$ cat src/rtl/arb_sweep_scheduler.sv
// Sweeps the Bellman/CycleDetect engine over every source vertex and arbitrates adjmat writes between runs.
// Optional run watchdog is compiled in with `define SCHED_WATCHDOG_EN.
module arb_sweep_scheduler #(
  parameter int NUM_SRC = 8,
  parameter int SRC_W   = 3,
  parameter int TIMEOUT = 4096
) (
  input  logic             clk,
  input  logic             reset,
  input  logic             start,
  input  logic             stop,
  input  logic             upd_req,
  output logic             upd_grant,
  output logic             eng_reset,
  output logic [SRC_W-1:0] eng_src,
  input  logic             eng_done,
  input  logic             eng_cycle,
  output logic             busy,
  output logic             cycle_valid,
  output logic [SRC_W-1:0] cycle_src,
  output logic             sweep_done,
  output logic             timeout_err
);

  typedef enum logic [2:0] {IDLE, LAUNCH, WAIT, NEXT, HOLD, DONE} state_t;

  localparam logic [SRC_W-1:0] LAST_IDX = SRC_W'(NUM_SRC - 1);

  state_t           state, state_next;
  logic [SRC_W-1:0] idx, idx_next;
  logic             timed_out;

  logic             upd_grant_d, eng_reset_d, busy_d, cycle_valid_d, sweep_done_d, timeout_err_d;
  logic [SRC_W-1:0] eng_src_d, cycle_src_d;

`ifdef SCHED_WATCHDOG_EN
  localparam int WD_W = (TIMEOUT > 1) ? $clog2(TIMEOUT) : 1;

  logic [WD_W-1:0] wd_cnt;

  // Held at zero outside WAIT, so every run starts counting from zero.
  always_ff @(posedge clk) begin
    if (reset || state != WAIT)
      wd_cnt <= '0;
    else
      wd_cnt <= wd_cnt + WD_W'(1);
  end

  assign timed_out = (state == WAIT) && !eng_done && (wd_cnt == WD_W'(TIMEOUT - 1));
`else
  assign timed_out = (TIMEOUT < 0);
`endif

  always_ff @(posedge clk) begin
    if (reset) begin
      state       <= IDLE;
      idx         <= '0;
      eng_reset   <= 1'b1;
      eng_src     <= '0;
      busy        <= 1'b0;
      upd_grant   <= 1'b0;
      cycle_valid <= 1'b0;
      cycle_src   <= '0;
      sweep_done  <= 1'b0;
      timeout_err <= 1'b0;
    end else begin
      state       <= state_next;
      idx         <= idx_next;
      eng_reset   <= eng_reset_d;
      eng_src     <= eng_src_d;
      busy        <= busy_d;
      upd_grant   <= upd_grant_d;
      cycle_valid <= cycle_valid_d;
      cycle_src   <= cycle_src_d;
      sweep_done  <= sweep_done_d;
      timeout_err <= timeout_err_d;
    end
  end

  always_comb begin
    state_next = state;
    idx_next   = idx;
    case (state)
      IDLE: begin
        if (start && !stop) begin
          idx_next   = '0;
          state_next = upd_req ? HOLD : LAUNCH;
        end
      end
      LAUNCH: state_next = WAIT;
      WAIT: begin
        if (eng_done || timed_out)
          state_next = NEXT;
      end
      NEXT: begin
        if (idx == LAST_IDX) begin
          state_next = DONE;
        end else begin
          idx_next   = idx + SRC_W'(1);
          state_next = upd_req ? HOLD : LAUNCH;
        end
      end
      HOLD: begin
        if (!upd_req)
          state_next = LAUNCH;
      end
      DONE:    state_next = IDLE;
      default: state_next = IDLE;
    endcase
    // Abort overrides everything once a sweep has begun.
    if (stop && state != IDLE)
      state_next = IDLE;
  end

  // Outputs are computed from the upcoming state so that their registered copies line up with it.
  always_comb begin
    eng_reset_d   = (state_next != WAIT);
    eng_src_d     = (state_next == LAUNCH) ? idx_next : eng_src;
    busy_d        = (state_next != IDLE);
    upd_grant_d   = upd_req && (state_next == IDLE || state_next == HOLD);
    cycle_valid_d = (state == WAIT) && eng_done && eng_cycle && !stop;
    cycle_src_d   = cycle_valid_d ? idx : cycle_src;
    sweep_done_d  = (state_next == DONE);
    timeout_err_d = timeout_err || timed_out;
  end

endmodule

$ cat config.mk
export PLATFORM = ihp-sg13g2
export DESIGN_NAME = arb_sweep_scheduler
export DESIGN_NICKNAME = d
export VERILOG_FILES = /design/src/rtl/arb_sweep_scheduler.sv
export SDC_FILE = /design/constraint.sdc
export NUM_CORES = 1
export LEC_CHECK = 0
export ABC_CLOCK_PERIOD_IN_PS = 1100
export BUFFER_PORTS_ARGS = -buffer_cell sg13g2_buf_2
export CAP_MARGIN = 15
export CORE_AREA = 18 18 81 84
export CTS_CLUSTER_DIAMETER = 80
export DETAILED_ROUTE_END_ITERATION = 6
export DIE_AREA = 0 0 99 102
export MAX_ROUTING_LAYER = Metal4
export SYNTH_ARGS = -nofsm -noshare
export SYNTH_HDL_FRONTEND = slang
export SYNTH_SLANG_ARGS = --single-unit
$ cat constraint.sdc
create_clock -name clk -period 1.1 [get_ports clk]
set_clock_uncertainty 0.1 [all_clocks]
set_input_delay 0.055 -clock clk [delete_from_list [all_inputs] [get_ports clk]]
set_output_delay 0.055 -clock clk [all_outputs]
set_load 0.05 [all_outputs]
==> impl_metrics.tcl, run 1 <==
set metrics [dict create \
    p_total_mw 1.17 \
    grt_use_metal3_pct 6.54 \
    rows 17 \
    num_vias 742 \
    crit_path_start_kind "register" \
    min_path_type "in2reg" \
    max-cap-violations 0 \
    grt_usage_pct 5.83 \
    synth-seq-cells 17 \
    place_area_um2 1890 \
    cts-root-buf "buf_2" \
    ios 19 \
    rsz0062_at_grt "yes" \
    synth_comb_area_leader "simple AND/OR/NAND/NOR gates" \
    finalCritPeriodShare_pct 111 \
    final_area_um2 2070 \
    violations "setup timing" \
    avgSynthCellArea_um2 17.1 \
    gp_congestion 0.572 \
    grt-ovfl-total 0 \
    detailedRoute.firstPassIterationCount 4 \
    cp.arrival_ps 1180 \
    grt_pass1_wl_um 4460 \
    synth-simple-area-share_pct 27.1 \
    die_area_um2 10100 \
    synth_cell_types 28 \
    leakagePower_nw 128 \
    synth-xor-area-share_pct 0.956 \
    antenna_found_initial 0 \
    syn_area_um2 1520 \
    path_class "reg2reg" \
    htree_levels 2 \
    final-setup-viol-count 5 \
    clock_latency_ps 180 \
    nFillCells 249 \
    drt_iter0_markers 58 \
    wl_per_cell_um 18.9 \
    die_w_um 99 \
    cellPowerDensity_nw_per_um2 567 \
    ant_nets 0 \
    finalWorstSetupSlack_ps -118 \
    wirelength_metal2_um 1620 \
    clockBufferDepth 2 \
    cp_max_fo 5 \
    io_buffer_count 17 \
    seq_area_frac_synth_pct 54.8 \
    finalHoldViolations 0 \
    ir_drop_uv 4380 \
    numCtsBuffers 5 \
    slew_viol_final 0 \
    clk_pin_slew_worst_paths_ps 50 \
    core-area_um2 4010 \
    fmax_mhz 821 \
    drc 0 \
    whs_ps 19.0 \
    worstMarginPinSlew_ps 188 \
    drv_fanout 0 \
    finalNetCount 157 \
    vias_per_cell 4.91 \
    fin_crit_ps 1220 \
    dpl.hpwl_um 2110 \
    synth.mux.area_fraction_pct 3.58 \
    n_antenna_cell 0 \
    yosysWarnings 1 \
    grt_max_degree 8 \
    synthToLayoutAreaGrowth_pct 36.1 \
    drive_above_1_share_pct 23.8 \
    metal4_usage_pct 0.188 \
    taps 0 \
    numClockSinks 17 \
    route.metal3.wl_um 1130 \
    die_h_um 102 \
    synthCells 89 \
    cts_tree "done" \
    synth_compound_area_share_pct 8.60 \
    initial_core_util_pct 37.9 \
    slew-limit-headroom_pct 92.5 \
    grt_pass1_vias 781 \
    grt_busiest_layer "Metal2" \
    post-place-ws_ps -141 \
    cp-end-kind "register" \
    metal4_length_um 99 \
    metal2_usage_pct 10.6 \
    required_ps 1070 \
    status "finished, violations left" \
    utilization_pct 51.5 \
    drt-total-wl_um 2850 \
]
-- critical path: stages, from the launching register on --
cell	delay [ps]
dfrbpq_2	210
buf_8	80
nor2_2	80
inv_1	40
o21ai_1	170
nand4_1	160
buf_4	130
mux2_1	130
-- metrics by stage --
step | instances | setup TNS [ps]
6_report | 151 | -426
2_1_floorplan | 105 | -38.3
3_5_place_dp | 136 | -429
5_1_grt | 151 | -1000
3_3_place_gp | 136 | -186
4_1_cts | 148 | -210
-- per-layer routing --
layer,up-vias,share of wire [%]
Metal5,-,0
Metal4,0,3.5
Metal3,16,40
Metal2,313,57
Metal1,413,-
-- cells in the final DEF, fill, tap and decap left out --
cell,instances
nand4_1,1
nand2_1,8
or3_1,1
and3_1,1
or2_1,1
nor2_1,5
nor3_1,3
buf_8,1
xor2_1,1
nor3_2,1
dfrbpq_2,1
nor2b_2,1
a21oi_2,2
nor4_2,1
and2_1,4
buf_2,25
mux2_1,3
buf_1,17
buf_4,1
nand2_2,1
a21o_1,1
nor2_2,2
nand2b_1,3
a21oi_1,5
a22oi_1,2
dfrbpq_1,16
nor2b_1,8
o21ai_1,3
dlygate4sd3_1,2
tiehi,17
tielo,1
inv_1,7
nand3_1,4
and4_1,1
-- Yosys cell counts --
cell      instances  area [µm²]
mux2_1            3        54.4
a22oi_1           2        21.7
and3_1            1        12.7
dfrbpq_1         17         833
nor2b_2           1        12.7
nand2_1           9        65.3
nand3_1           4        36.3
tiehi             1        7.26
and2_1            4        36.3
a21oi_1           6        54.4
a21oi_2           1        14.5
nor2b_1           8        72.6
nor3_1            4        36.3
nand2b_1          3        27.2
or3_1             1        12.7
o21ai_1           3        27.2
buf_8             1        23.6
buf_1             2        14.5
and4_1            1        14.5
inv_1             4        21.8
tielo             1        7.26
xor2_1            1        14.5
or2_1             1        9.07
a21o_1            1        12.7
nand4_1           1        10.9
nor4_1            1        10.9
nor2_2            1        10.9
nor2_1            6        43.5
-- area by class of cell --
class | instances | area (µm²) | share of cell area, %
repair buffers | 41 | 376 | 18.2
multi-input cells | 63 | 642 | 31.1
flip-flops and latches | 17 | 835 | 40.4
clock buffers | 5 | 45.4 | 2.19
clock inverters | 3 | 16.3 | 0.790
inverters | 4 | 21.8 | 1.05
tie cells | 18 | 131 | 6.32
-- registers in the layout, summed over array words and instances (netlist names) --
| register | count |
|---|---|
| cycle_src | 3 |
| eng_src | 3 |
| idx | 3 |
| state | 3 |
| busy | 1 |
| cycle_valid | 1 |
| eng_reset | 1 |
| sweep_done | 1 |
| upd_grant | 1 |
-- cells by family after synthesis --
logic type             after synthesis
multiplexers                         3
buffers and inverters                7
XOR/XNOR                             1
flip-flops                          17
other                                2
AO/OA/AOI/OAI                       13
AND/OR/NAND/NOR                     46
-- power breakdown --
| group | total [mW] | switching, mW | internal (mW) |
|---|---|---|---|
| logic | 0.100 | 0.0589 | 0.0416 |
| registers | 0.841 | 0.00262 | 0.838 |
| clock network | 0.231 | 0.132 | 0.0982 |
| total | 1.17 | 0.194 | 0.978 |
-- final timing paths --
path | slack (ps) | endpoint | cells past startpoint | startpoint
max reg2reg | -120 | eng_src[0]$_SDFFE_PP0P_ | 7 | state[0]$_SDFF_PP0_
min reg2reg | 210 | cycle_src[2]$_SDFFE_PP0P_ | 2 | cycle_src[2]$_SDFFE_PP0P_
max | -120 | eng_src[0]$_SDFFE_PP0P_ | 7 | state[0]$_SDFF_PP0_
min | 20 | state[2]$_SDFF_PP0_ | 3 | stop
-- repair_timing --
| item | 4_1_cts | 5_1_grt |
|---|---|---|
| endpoints found under the hold margin | 3 | 0 |
| hold buffers | 2 | 0 |
| endpoints found under the setup margin | 5 | 13 |
| pin swaps | 2 | 3 |
| setup buffers | 2 | 4 |
| gates resized for setup | 2 | 6 |
(Power assumes the default switching activity.)
==> inputs of run 2 (changes only) <==
--- a/config.mk
+++ b/config.mk
@@ -9,6 +9,7 @@
 export BUFFER_PORTS_ARGS = -buffer_cell sg13g2_buf_2
 export CAP_MARGIN = 15
 export CORE_AREA = 18 18 81 84
+export CTS_BUF_LIST = sg13g2_buf_8 sg13g2_buf_16
 export CTS_CLUSTER_DIAMETER = 80
 export DETAILED_ROUTE_END_ITERATION = 6
 export DIE_AREA = 0 0 99 102
==> impl_metrics.tcl, run 2 (synthesis results as in run 1) <==
set metrics [dict create \
    status "finished, violations left" \
    violations "setup timing" \
    worstMarginPinSlew_ps 164 \
    antenna_found_initial 0 \
    cts_tree "done" \
    finalNetCount 156 \
    max-cap-violations 0 \
    clock_latency_ps 140 \
    finalWorstSetupSlack_ps -65.8 \
    dpl.hpwl_um 2110 \
    grt_usage_pct 5.87 \
    detailedRoute.firstPassIterationCount 4 \
    final-setup-viol-count 3 \
    taps 0 \
    drt_iter0_markers 37 \
    grt_max_degree 8 \
    cp_max_fo 6 \
    rsz0062_at_grt "yes" \
    synthToLayoutAreaGrowth_pct 40.0 \
    num_vias 751 \
    ios 19 \
    drt-total-wl_um 2820 \
    drc 0 \
    htree_levels 2 \
    ant_nets 0 \
    clk_pin_slew_worst_paths_ps 20 \
    rows 17 \
    die_area_um2 10100 \
    min_path_type "in2reg" \
    cts-root-buf "buf_8" \
    final_cell_mix "buf_2, tiehi, buf_1" \
    drv_fanout 0 \
    core-area_um2 4010 \
    layout_commonest_cell "buf_2" \
    path_class "reg2reg" \
    numClockSinks 17 \
    die_h_um 102 \
    ir_drop_uv 3430 \
    gp_congestion 0.572 \
    fmax_mhz 858 \
    post-place-ws_ps -141 \
    crit_path_start_kind "register" \
    die_w_um 99 \
    numCtsBuffers 5 \
    cp.arrival_ps 1080 \
    fin_crit_ps 1170 \
    io_buffer_count 17 \
    vias_per_cell 5.01 \
    clockBufferDepth 2 \
    wl_per_cell_um 18.8 \
    drive_above_1_share_pct 24.7 \
    cellPowerDensity_nw_per_um2 682 \
    leakagePower_nw 126 \
    n_antenna_cell 0 \
    slew-limit-headroom_pct 93.5 \
    required_ps 1020 \
    grt_pass1_vias 779 \
    p_total_mw 1.45 \
    cp-end-kind "register" \
    grt-ovfl-total 0 \
    finalHoldViolations 0 \
    initial_core_util_pct 37.9 \
    grt_pass1_wl_um 4510 \
    slew_viol_final 0 \
    finalCritPeriodShare_pct 106 \
]
[run 2: changes by cell type in the layout (fill, tap and decap cells not counted)]
cell and delta:
buf_2 -5, buf_8 +5, dlygate4sd3_1 -1, nor2b_1 -1, nor2b_2 +1
[run 2: through the flow]
step	std cells	util, %	cell area, µm²	hold slack [ps]	setup TNS (ps)
2_1_floorplan	105	-	1630	15.9	-38.3
3_3_place_gp	136	47.2	1890	125	-186
3_5_place_dp	136	47.2	1890	123	-429
4_1_cts	147	51.8	2080	1.60	-186
5_1_grt	150	53.0	2130	15.1	-543
6_report	150	53.0	2130	20.5	-185
[run 2: layer usage]
| layer | wire length [µm] | GRT usage [%] |
|---|---|---|
| Metal5 | 0 | - |
| Metal4 | 78 | 0 |
| Metal3 | 1180 | 6.61 |
| Metal2 | 1560 | 10.8 |
[run 2: cell type report]
cell class | instances | area (µm²)
Fill cell | 245 | 1880
Clock buffer | 5 | 118
Inverter | 4 | 21.8
Clock inverter | 3 | 16.3
Sequential cell | 17 | 835
Timing Repair Buffer | 40 | 359
Multi-Input combinational cell | 63 | 646
Tie cell | 18 | 131
[run 2: what timing repair did]
action                     in CTS  in global routing
gates resized for setup         3                  6
hold buffers                    1                  0
pin swaps                       3                  3
hold endpoints to repair        1                  0
setup endpoints to repair       5                 13
setup buffers                   2                  3
[run 2: worst max-delay path, stage by stage, from the launching register on]
cell and delay, ps:
dfrbpq_1 170, nor2b_2 180, a22oi_1 120, or3_1 150, nand4_1 60, buf_4 110, mux2_1 150
[run 2: path summary, 6_finish.rpt]
path | end | slack [ps] | startpoint | cells after the start
max | eng_src[0]$_SDFFE_PP0P_ | -70 | state[1]$_SDFF_PP0_ | 6
min | upd_grant$_SDFF_PP0_ | 20 | upd_req | 2
max reg2reg | eng_src[0]$_SDFFE_PP0P_ | -70 | state[1]$_SDFF_PP0_ | 6
min reg2reg | cycle_src[2]$_SDFFE_PP0P_ | 200 | cycle_src[2]$_SDFFE_PP0P_ | 2
[run 2: power breakdown]
| part | switching, mW | internal, mW |
|---|---|---|
| Clock | 0.163 | 0.342 |
| Sequential | 0.00257 | 0.845 |
| Combinational | 0.0577 | 0.0394 |
| Total | 0.223 | 1.23 |
